**config.mk**
```make
export PLATFORM = asap7
export DESIGN_NAME = rand_range_sampler
export DESIGN_NICKNAME = d
export VERILOG_FILES = /design/src/rtl/rand_range_sampler.sv
export SDC_FILE = /design/constraint.sdc
export NUM_CORES = 1
export LEC_CHECK = 0
export BUFFER_PORTS_ARGS = -buffer_cell BUFx2_ASAP7_75t_R
export CAP_MARGIN = 5
export CORE_UTILIZATION = 59
export CORNER = TC
export CTS_CLUSTER_DIAMETER = 30
export DETAILED_ROUTE_END_ITERATION = 8
export MAX_ROUTING_LAYER = M5
export PLACE_DENSITY = 0.9
export SYNTH_ARGS = -nofsm -noshare
export SYNTH_HDL_FRONTEND = slang
export SYNTH_SLANG_ARGS = --single-unit
```
**constraint.sdc**
```tcl
# times in ps, capacitances in fF
create_clock -name clk -period 510 [get_ports clk]
set_input_delay 102 -clock clk [delete_from_list [all_inputs] [get_ports clk]]
set_output_delay 102 -clock clk [all_outputs]
set_load 3 [all_outputs]
```
**src/rtl/rand_range_sampler.sv**
```systemverilog
// rand_range_sampler
//
// Draws a uniformly distributed index in [0, bound-1] from an external random
// generator. It uses rejection sampling: each candidate is masked to the
// smallest power-of-two range covering the bound. After MAX_TRIES rejected
// candidates, the last candidate is folded back into range by subtracting the
// bound.
//
// Parameters
//   WIDTH      random word / bound / result width
//   MAX_TRIES  rejection attempts per request before fallback (1..255)
//
// Ports
//   clk             clock, all state changes on posedge
//   rst_n           asynchronous active-low reset
//   lfsr_data       current registered output of the random generator
//   lfsr_enable     advance strobe to the generator (one value per high cycle)
//   req_valid       request present
//   req_ready       request accepted (high only when idle)
//   bound           N; requested range is [0, N-1]
//   result_valid    result present
//   result_ready    result consumed
//   result          sampled index
//   result_fallback result came from the fold-back path
//   result_error    request had bound == 0
module rand_range_sampler #(
    parameter int unsigned WIDTH     = 8,
    parameter int unsigned MAX_TRIES = 8
) (
    input  logic             clk,
    input  logic             rst_n,
    input  logic [WIDTH-1:0] lfsr_data,
    output logic             lfsr_enable,
    input  logic             req_valid,
    output logic             req_ready,
    input  logic [WIDTH-1:0] bound,
    output logic             result_valid,
    input  logic             result_ready,
    output logic [WIDTH-1:0] result,
    output logic             result_fallback,
    output logic             result_error
);

    typedef enum logic [1:0] {
        IDLE,
        SAMPLE,
        DONE
    } state_t;

    localparam logic [7:0] LAST_TRY = 8'(MAX_TRIES - 1);

    state_t           state, state_next;
    logic [WIDTH-1:0] bound_q, bound_d;
    logic [WIDTH-1:0] mask_q, mask_d;
    logic [WIDTH-1:0] result_q, result_d;
    logic             fallback_q, fallback_d;
    logic             error_q, error_d;
    logic [7:0]       tries_q, tries_d;

    logic [WIDTH-1:0] bound_m1;
    logic [WIDTH-1:0] mask_new;
    logic             smear;
    logic [WIDTH-1:0] candidate;
    logic             accept;
    logic [WIDTH-1:0] folded;

    // The mask is (bound-1) with every bit below its MSB set. That is
    // 2^k-1 for the smallest k with 2^k >= bound, and bound=1 gives mask 0.
    always_comb begin
        bound_m1 = bound - WIDTH'(1);
        smear    = 1'b0;
        mask_new = '0;
        for (int unsigned j = 0; j < WIDTH; j++) begin
            smear                  = smear | bound_m1[WIDTH-1-j];
            mask_new[WIDTH-1-j]    = smear;
        end
    end

    assign candidate = lfsr_data & mask_q;
    assign accept    = (candidate < bound_q);
    // A masked candidate is below 2*bound, so one subtraction lands in range.
    assign folded    = candidate - bound_q;

    always_ff @(posedge clk or negedge rst_n) begin
        if (!rst_n) begin
            state      <= IDLE;
            bound_q    <= '0;
            mask_q     <= '0;
            result_q   <= '0;
            fallback_q <= 1'b0;
            error_q    <= 1'b0;
            tries_q    <= '0;
        end else begin
            state      <= state_next;
            bound_q    <= bound_d;
            mask_q     <= mask_d;
            result_q   <= result_d;
            fallback_q <= fallback_d;
            error_q    <= error_d;
            tries_q    <= tries_d;
        end
    end

    always_comb begin
        state_next   = state;
        bound_d      = bound_q;
        mask_d       = mask_q;
        result_d     = result_q;
        fallback_d   = fallback_q;
        error_d      = error_q;
        tries_d      = tries_q;
        req_ready    = 1'b0;
        lfsr_enable  = 1'b0;
        result_valid = 1'b0;

        case (state)
            IDLE: begin
                req_ready = 1'b1;
                if (req_valid) begin
                    bound_d    = bound;
                    mask_d     = mask_new;
                    tries_d    = '0;
                    result_d   = '0;
                    fallback_d = 1'b0;
                    error_d    = 1'b0;
                    if (bound == '0) begin
                        // Empty range: report it without consuming randomness.
                        error_d    = 1'b1;
                        state_next = DONE;
                    end else begin
                        state_next = SAMPLE;
                    end
                end
            end

            SAMPLE: begin
                lfsr_enable = 1'b1;
                if (accept) begin
                    result_d   = candidate;
                    fallback_d = 1'b0;
                    state_next = DONE;
                end else begin
                    tries_d = tries_q + 8'd1;
                    if (tries_q == LAST_TRY) begin
                        result_d   = folded;
                        fallback_d = 1'b1;
                        state_next = DONE;
                    end
                end
            end

            DONE: begin
                result_valid = 1'b1;
                if (result_ready) begin
                    state_next = IDLE;
                end
            end

            default: begin
                state_next = IDLE;
            end
        endcase
    end

    assign result          = result_q;
    assign result_fallback = fallback_q;
    assign result_error    = error_q;

endmodule

```
==> results of run 1 <==
[report_power, final]
part	switching (W)	total (W)	internal, W
clock	0.0000264	0.0000465	0.0000201
sequential	0.0000297	0.000141	0.000111
combinational	0.000148	0.000276	0.000128
total	0.000204	0.000463	0.000259
[registers in the layout, indices dropped and copies added, names as in the netlist]
name and cells:
bound_q 8, state 2, result_error 1, tries_q 8, result 8, mask_q 8, result_fallback 1
[per-layer routing]
| metal | track usage [%] | part of all wire [%] | up-vias |
|---|---|---|---|
| M7 | - | 0 | - |
| M6 | - | 0 | 0 |
| M5 | 2.89 | 3.1 | 0 |
| M4 | 2.40 | 9.6 | 19 |
| M3 | 17.9 | 52 | 159 |
| M2 | 18.5 | 35 | 1449 |
| M1 | - | - | 1044 |
[cell usage in the layout, fill, tap and decap left out, types with 12 or more instances in the layout]
master and instances:
AND2x2 19, AO21x1 32, BUFx2 38, DFFASRHQNx1 36
INVx1 35, NOR2x1 17, OA21x2 15, OAI21x1 12
TIEHIx1 36
[final cells by class]
type | instances | area [um2] | area share [%]
tie cells | 36 | 1.57 | 3.69
clock buffers | 7 | 0.642 | 1.50
repair buffers | 33 | 2.42 | 5.68
flip-flops and latches | 36 | 13.6 | 32.0
well taps | 58 | 1.69 | 3.97
inverters | 43 | 2.01 | 4.72
multi-input cells | 190 | 20.6 | 48.4
[path summary, 6_finish.rpt]
check / endpoint / from / cells past startpoint / slack [ps]
min reg2reg: result_error / result_error / 1 / 57
min in group asynchronous: mask_q[1] / rst_n / 1 / 71
min: result_error / result_error / 1 / 57
max reg2reg: result[7] / mask_q[0] / 12 / 117
max: result[7] / mask_q[0] / 12 / 117
max in group asynchronous: result[1] / rst_n / 1 / 401
[kinds of logic (layout without fill, tap and decap cells)]
| family | after synthesis | count (layout) | share of synthesized area [%] |
|---|---|---|---|
| compound gates | 94 | 94 | 28.8 |
| xor+xnor | 10 | 10 | 4.32 |
| fa+ha+maj | 4 | 4 | 1.81 |
| buf+inv | 51 | 83 | 7.50 |
| flops | 36 | 36 | 36.8 |
| other cells | 1 | 36 | 0.118 |
| simple gates | 82 | 82 | 20.7 |
[per-stage QoR]
stage	instance area (um2)	hold slack (ps)	util [%]
5_1_grt	42.6	58.5	69.1
3_5_place_dp	42.0	58.4	68.0
6_report	42.6	56.9	69.1
2_1_floorplan	38.7	56.0	-
3_3_place_gp	42.0	57.7	68.0
4_1_cts	42.6	56.6	69.1
==> flow_summary.ini, run 1 <==
[status]
status = finished, final reports clean

[synth]
synthTopCellsByArea = DFFASRHQNx1 37%, AO21x1 7.5%, AND2x2 4.5%
synth.avg_cell_area_um2 = 0.134
synth_flop_cell = DFFASRHQNx1
synth.most_common_cell = DFFASRHQNx1
ys_seq_elements = 36
ys_warn_count = 1
netlist_instances = 278
syn-cell-area_um2 = 37.1
synth_top_cell_area_share_pct = 36.8
ys_top_cells_by_count = 36 x DFFASRHQNx1, 35 x INVx1, 32 x AO21x1
synthArstFlopShare_pct = 100
ys_seq_area_share_pct = 36.8
synthDistinctLibCells = 42
yosysTopAreaCell = DFFASRHQNx1

[route]
ant_nets = 0
wl_m2_um = 230
firstDrtPassIters = 3
m3_length_um = 339
wl_um = 653
vias = 2671
drt_iter0_drc = 56
vias_per_cell = 6.63
wl_m4_um = 63
wire_per_inst_um = 1.62
remaining_drc_errors = 0

[clock_tree]
cts_buffers = 5
path_clk_slew_ps = 33
clockRootBuffer = BUFx2
numClockSinks = 36
cts_resized = 0
ctsHoldBuffers = 0
post-cts-setup-buffers = 0
cts_tree = done
clockBufferDepth = 2
clk_latency_ps = 53
cts.htree.levels = 2

[timing]
finalMaxSlewViolations = 0
finalHoldViolations = 0
skew_ps = 5.32
worstMarginPinSlew_ps = 158
setup_viol = 0
period_needed_ps = 393
setup_ws_ps = 117
rsz0062_at_grt = false
max_slew_margin_pct = 50.6
period_share_pct = 77.0
tns_ps = 0
max_freq_mhz = 2550

[power]
vdd_drop_max_uv = 2300
p_total_w = 0.000463
power_density_mw_per_mm2 = 10900
p_leak_nw = 29.7

[critical_path]
start_kind = register
cpMaxStageDelayCell = DFFASRHQNx1
cp.buffers_inverters = 2
max_stage_delay_ps = 65
critPathArrivalTime_ps = 441
timing_worst_setup_path_type = register to register
critPathMaxFanout = 3
worstSetupEndpointType = register
critical-path-top-delay-family = compound AO/OA/AOI/OAI gates
crit_path_cell_trace = INVx1 -> AND2x2 -> NOR2x1 -> FAx1 -> INVx1 -> FAx1 -> AO31x2 -> AO21x1 -> AO22x1 -> XNOR2x2 -> OA211x2 -> AO21x2
crit_required_ps = 558

[final_layout]
antenna_cells = 0
drive_gt1_share_pct = 33.3
fin_cells = 403
fillers = 358
area_delta_synth_final_pct = 14.8
layout.nets = 367

[grt]
grt_start_max_net_pins = 37
grt-ovfl-total = 0
grt_pass1_wl_um = 1100
track_usage_pct = 11.2
grt_pass1_vias = 2514

[floorplanning]
fp.dieArea_um2 = 98.6
chipHeight_um = 9.93
die_x_um = 9.93
num_rows = 29
core-area_um2 = 61.7
start_util_pct = 60.1
pin_count = 33

[placement]
pre_cts_ws_ps = 75.5
gp_congestion = 0.592
place_inst = 396
dp_hpwl_um = 531
io_buffer_count = 32

[hold_path]
min_path_type = register to register

[run]
max_cap_violations = 0
Note: power is estimated with default switching activity, not from simulation.
==> inputs of run 2 (changes only) <==
--- a/config.mk
+++ b/config.mk
@@ -5,14 +5,15 @@
 export SDC_FILE = /design/constraint.sdc
 export NUM_CORES = 1
 export LEC_CHECK = 0
+export ABC_AREA = 1
 export BUFFER_PORTS_ARGS = -buffer_cell BUFx2_ASAP7_75t_R
 export CAP_MARGIN = 5
-export CORE_UTILIZATION = 59
+export CORE_UTILIZATION = 54
 export CORNER = TC
 export CTS_CLUSTER_DIAMETER = 30
 export DETAILED_ROUTE_END_ITERATION = 8
 export MAX_ROUTING_LAYER = M5
-export PLACE_DENSITY = 0.9
+export PLACE_DENSITY = 0.87
 export SYNTH_ARGS = -nofsm -noshare
 export SYNTH_HDL_FRONTEND = slang
 export SYNTH_SLANG_ARGS = --single-unit
==> constraint.sdc (replaced) <==
# times in ps, capacitances in fF
create_clock -name clk -period 350 [get_ports clk]
set_input_delay 70 -clock clk [delete_from_list [all_inputs] [get_ports clk]]
set_output_delay 70 -clock clk [all_outputs]
set_load 3 [all_outputs]
==> flow_summary.ini, run 2 <==
[final_layout]
area_delta_synth_final_pct = 23.4
fin_cells = 475
register_area_um2 = 13.6
layout.nets = 435
multi_input_area_um2 = 22.5
finalInstanceArea_um2 = 48.8
fillers = 357
drive_gt1_share_pct = 30.0
antenna_cells = 0
mostFrequentLayoutCells = 53 x INVx1, 39 x OAI21x1, 37 x BUFx2, 36 x DFFASRHQNx1, 36 x TIEHIx1
final_common_cell = INVx1

[grt]
grt_start_max_net_pins = 37
grt-ovfl-total = 0
grt_pass1_wl_um = 1160
track_usage_pct = 10.2
grt_pass1_vias = 2738

[floorplanning]
chipHeight_um = 10.6
fp.dieArea_um2 = 111
start_util_pct = 55.7
num_rows = 31
pin_count = 33
die_x_um = 10.6
core-area_um2 = 71.0

[critical_path]
crit_path_cell_trace = INVx1 -> AND2x2 -> INVx2 -> FAx1 -> NOR2x1 -> INVx1 -> NAND2x1 -> OAI21x1 -> NAND3x1 -> AOI21x1 -> BUFx6f -> AOI21x1 -> BUFx3 -> OAI21x1
reg2reg_to = result_fallback
r2r-start = mask_q[1]
critPathMaxFanout = 4
critPathArrivalTime_ps = 392
worstSetupEndpointType = register
rr_worst_depth = 14
cpMaxStageDelayCell = DFFASRHQNx1
start_kind = register
regToRegSetupSlack_ps = -7
max_stage_delay_ps = 61
crit_required_ps = 385
timing_worst_setup_path_type = register to register

[route]
ant_nets = 0
firstDrtPassIters = 3
wl_um = 646
wire_per_inst_um = 1.36
vias = 2770
vias_per_cell = 5.83
drt_iter0_drc = 31
remaining_drc_errors = 0

[power]
p_leak_nw = 34.5
power_density_mw_per_mm2 = 18300
vdd_drop_max_uv = 4830
p_total_w = 0.000890

[clock_tree]
clk_latency_ps = 54
cts_buffers = 5
numClockSinks = 36
cts_tree = done
ctsHoldBuffers = 0
clockBufferDepth = 2
clockRootBuffer = BUFx2
path_clk_slew_ps = 34
cts.htree.levels = 2

[status]
status = finished with violations
violations = setup timing

[timing]
period_share_pct = 102
finalMaxSlewViolations = 0
max_freq_mhz = 2800
setup_viol = 14
rsz0062_at_grt = true
max_slew_margin_pct = 52.6
skew_ps = 5.23
setup_ws_ps = -7.11
finalHoldViolations = 0
worstMarginPinSlew_ps = 152
period_needed_ps = 357

[placement]
dp_hpwl_um = 526
place_inst = 456
gp_congestion = 0.611
placedInstanceArea_um2 = 46.7
io_buffer_count = 32

[synth]
ys_seq_area_share_pct = 34.6
synth.avg_cell_area_um2 = 0.127
yosysTopAreaCell = DFFASRHQNx1
ys_warn_count = 1
netlist_instances = 311
synth_top_cell_area_share_pct = 34.6
syn-cell-area_um2 = 39.5
synth_flop_cell = DFFASRHQNx1
ys_seq_elements = 36
synthTopCellsByArea = DFFASRHQNx1 35%, OAI21x1 12%, NOR2x1 7.1%
synth.most_common_cell = INVx1
synthArstFlopShare_pct = 100
synthDistinctLibCells = 31
ys_top_cells_by_count = 56 x INVx1, 39 x OAI21x1, 36 x DFFASRHQNx1

[hold_path]
worstHoldStart = bound[2]
hold_path_end = bound_q[2]
whs_path_depth = 2
min_path_type = primary input to register

[run]
max_cap_violations = 0
run 2: cell types whose count changed after synthesis, moves of 5 or more:
cell / delta
XOR2x2: +6
NOR2x1: +15
AOI21x1: +14
NOR2x2: +5
NAND2x1: +19
XNOR2x2: -6
INVx1: +21
AO31x2: -5
AO21x1: -13
OA21x2: -13
AND2x2: -6
OAI21x1: +27
run 2: worst max-delay path, delay by kind of cell, from the launching register on:
kind,cells,cell delay [ps]
DFF,1,61
buffers and inverters,5,91
and+or+nand+nor,4,74
adders and majority gates,1,38
AOI/OAI and AO/OA,4,75
run 2: routing by layer:
layer	wire length (um)	vias up	part of all wire [%]	track usage [%]
M1	-	1139	-	-
M2	229	1479	35	16.4
M3	347	118	54	17.0
M4	39	34	6.0	1.50
M5	30	0	4.6	3.00
M6	0	0	0	-
M7	0	-	0	-
run 2: how the worst max path moves through the flow:
stage	startpoint	endpoint	slack [ps]	cells past startpoint
after floorplan	mask_q[0]	tries_q[5]	-13	14
after global placement	lfsr_data[0]	result[1]	-24	14
after detailed placement	lfsr_data[0]	result[5]	-32	14
after CTS	mask_q[0]	result_fallback	-6	14
after global routing	mask_q[0]	tries_q[0]	-25	14
final	mask_q[1]	result_fallback	-7	14
run 2: logic make-up (layout without fill, tap and decap cells):
| kind of cell | Yosys count | count (layout) | share of synthesized area, % |
|---|---|---|---|
| flops | 36 | 36 | 34.6 |
| compound gates | 87 | 87 | 24.7 |
| simple gates | 104 | 105 | 26.3 |
| xor+xnor | 10 | 10 | 4.06 |
| buf+inv | 71 | 137 | 9.30 |
| other cells | 1 | 36 | 0.111 |
| fa+ha+maj | 2 | 2 | 1.03 |
run 2: cell type report:
class / count / share of cell area (%)
tie: 36 / 3.23
multi-input combinational: 204 / 46.2
inverter: 65 / 6.37
timing repair buffer: 65 / 11.2
tap: 62 / 3.71
clock buffer: 6 / 1.17
clock inverter: 1 / 0.179
sequential: 36 / 28.0
run 2: through the flow:
step	worst slack (ps)	setup TNS (ps)	hold WS [ps]	utilization, %
3_5_place_dp	-32.2	-413	56.6	65.9
2_1_floorplan	-12.7	-69.3	48.8	-
5_1_grt	-25.2	-338	31.6	68.7
4_1_cts	-6.18	-47.4	32.9	68.3
3_3_place_gp	-23.9	-290	56.9	65.9
6_report	-7.11	-50.6	33.8	68.7
run 2: power breakdown:
part	internal, W	switching (W)	total (W)
registers	0.000171	0.0000407	0.000212
clock network	0.0000279	0.0000409	0.0000688
logic	0.000262	0.000347	0.000609
run 2: repair_timing:
item,in CTS,in global routing
resized for setup,3,2
gates cloned,1,0
setup endpoints to repair,15,19
pin swaps,7,4
setup buffers,9,2
==> inputs of run 3 (changes only) <==
--- a/config.mk
+++ b/config.mk
@@ -14,6 +14,8 @@
 export DETAILED_ROUTE_END_ITERATION = 8
 export MAX_ROUTING_LAYER = M5
 export PLACE_DENSITY = 0.87
+export REMOVE_ABC_BUFFERS = 1
+export SETUP_SLACK_MARGIN = 30.0
 export SYNTH_ARGS = -nofsm -noshare
 export SYNTH_HDL_FRONTEND = slang
 export SYNTH_SLANG_ARGS = --single-unit
==> flow_summary.ini, run 3 (synthesized netlist as in run 2, its figures left out) <==
[status]
status = finished with violations
violations = setup timing

[route]
vias_per_cell = 5.66
ant_nets = 0
firstDrtPassIters = 3
wire_per_inst_um = 1.36
vias = 2705
drt_iter0_drc = 60
remaining_drc_errors = 0
wl_um = 648

[placement]
gp_congestion = 0.574
dp_hpwl_um = 531
io_buffer_count = 32
placedInstanceArea_um2 = 47.1

[critical_path]
cpMaxStageDelayCell = DFFASRHQNx1
start_kind = register
rr_worst_depth = 13
endpoint = result_fallback
worstSetupPathDepth = 13
r2r-start = mask_q[0]
critPathArrivalTime_ps = 398
max_stage_delay_ps = 62
critPathMaxFanout = 4
timing_worst_setup_path_type = register to register
reg2reg_to = result_fallback
critical-path-top-delay-family = buffers and inverters
regToRegSetupSlack_ps = -13
cp.buffers_inverters = 4
worstSetupEndpointType = register
crit_path_cell_trace = INVx1 -> NAND2x1 -> AND2x2 -> FAx1 -> BUFx3 -> AOI22x1 -> OAI21x1 -> NAND3x1 -> AOI21x1 -> BUFx6f -> AOI21x1 -> BUFx3 -> OAI21x1
crit_required_ps = 385
crit_start = mask_q[0]

[hold_path]
min_path_type = primary input to register
whs_path_depth = 2

[timing]
period_needed_ps = 363
max_freq_mhz = 2760
worstMarginPinSlew_ps = 160
holdWs_ps = 34.1
skew_ps = 6.16
period_share_pct = 104
setup_ws_ps = -12.8
setup_viol = 14
finalMaxSlewViolations = 0
rsz0062_at_grt = true
max_slew_margin_pct = 50.1
finalHoldViolations = 0

[final_layout]
drive_gt1_share_pct = 29.8
final_common_cell = INVx1
antenna_cells = 0
mostFrequentLayoutCells = 56 x INVx1, 39 x OAI21x1, 37 x BUFx2, 36 x DFFASRHQNx1, 36 x TIEHIx1
area_delta_synth_final_pct = 24.0
finalInstanceArea_um2 = 49.0
layout.nets = 438

[floorplanning]
pin_count = 33
num_rows = 31
chipHeight_um = 10.6
fp.dieArea_um2 = 111
start_util_pct = 55.7
die_x_um = 10.6
core-area_um2 = 71.0

[clock_tree]
path_clk_slew_ps = 34
cts_buffers = 5
numClockSinks = 36
clockBufferDepth = 2
cts.htree.levels = 2
clk_latency_ps = 54
clockRootBuffer = BUFx2
cts_tree = done

[grt]
grt_pass1_wl_um = 1140
grt-ovfl-total = 0
grt_start_max_net_pins = 37
track_usage_pct = 9.99
grt_pass1_vias = 2662

[power]
power_density_mw_per_mm2 = 18300
vdd_drop_max_uv = 4490
switching_share_pct = 47.8
p_comb_share_pct = 68.6
p_leak_nw = 35.1
internal_power_w = 0.000467
p_seq_share_pct = 23.8
switchingPower_w = 0.000428
p_clk_share_pct = 7.6

[run]
max_cap_violations = 0
## run 3: cell count changes in the layout (fill, tap and decap cells not counted)
cell     change
NAND2x1      +2
AND2x4       -1
INVx2        -3
INVx1        +3
NOR2x1       -2
AND2x2       +1
BUFx3        +2
BUFx6f       +2
NOR2x2       +1
NAND2x2      -2
## run 3: final cells by class
type,count,area [um2]
multi-input combinational,203,22.3
clock buffer,6,0.569
fill,369,22.0
sequential,36,13.6
clock inverter,1,0.0875
tie,36,1.57
tap,62,1.81
inverter,65,3.06
timing repair buffer,69,5.92
## run 3: stage by stage
step / utilization (%) / total power (W) / instances / setup WS [ps] / TNS, ps
floorplan: - / 0.000663 / 340 / -36.5 / -260
global placement: 66.3 / 0.000789 / 460 / -28.2 / -341
detailed placement: 66.3 / 0.000800 / 460 / -36.4 / -461
CTS: 68.3 / 0.000885 / 474 / -14.9 / -147
global route: 69.0 / 0.000932 / 478 / -28.1 / -369
finish: 69.0 / 0.000894 / 478 / -12.8 / -99.9
## run 3: layer usage
layer  vias up  track usage (%)  share of wire [%]  wire length [um]
M7           -                -                  0                 0
M6           0                -                  0                 0
M5           0             2.51                3.7                24
M4          23             1.53                5.4                35
M3          94             17.0                 55               356
M2        1445             16.0                 36               232
M1        1143                -                  -                 -
## run 3: power groups by stage
stage / sequential (W) / clock (W) / combinational (W)
after floorplan: 0.000219 / 0 / 0.000444
after global placement: 0.000216 / 0 / 0.000574
after detailed placement: 0.000217 / 0 / 0.000582
after CTS: 0.000214 / 0.0000691 / 0.000602
after global routing: 0.000216 / 0.0000726 / 0.000644
final: 0.000212 / 0.0000680 / 0.000614
## run 3: worst min-delay path by stage
| stage | from | to |
|---|---|---|
| 6_report | bound[2] | bound_q[2] |
| 5_1_grt | bound[2] | bound_q[2] |
| 4_1_cts | bound[2] | bound_q[2] |
| 3_5_place_dp | result_fallback | result_fallback |
| 3_3_place_gp | result_fallback | result_fallback |
| 2_1_floorplan | rst_n | bound_q[0] |
## run 3: what timing repair did
action / CTS / global route
setup buffers: 7 / 4
resized for setup: 2 / 3
hold buffers: 0 / 0
setup endpoints to repair: 19 / 20
pin swaps: 12 / 8
hold endpoints to repair: 0 / 0
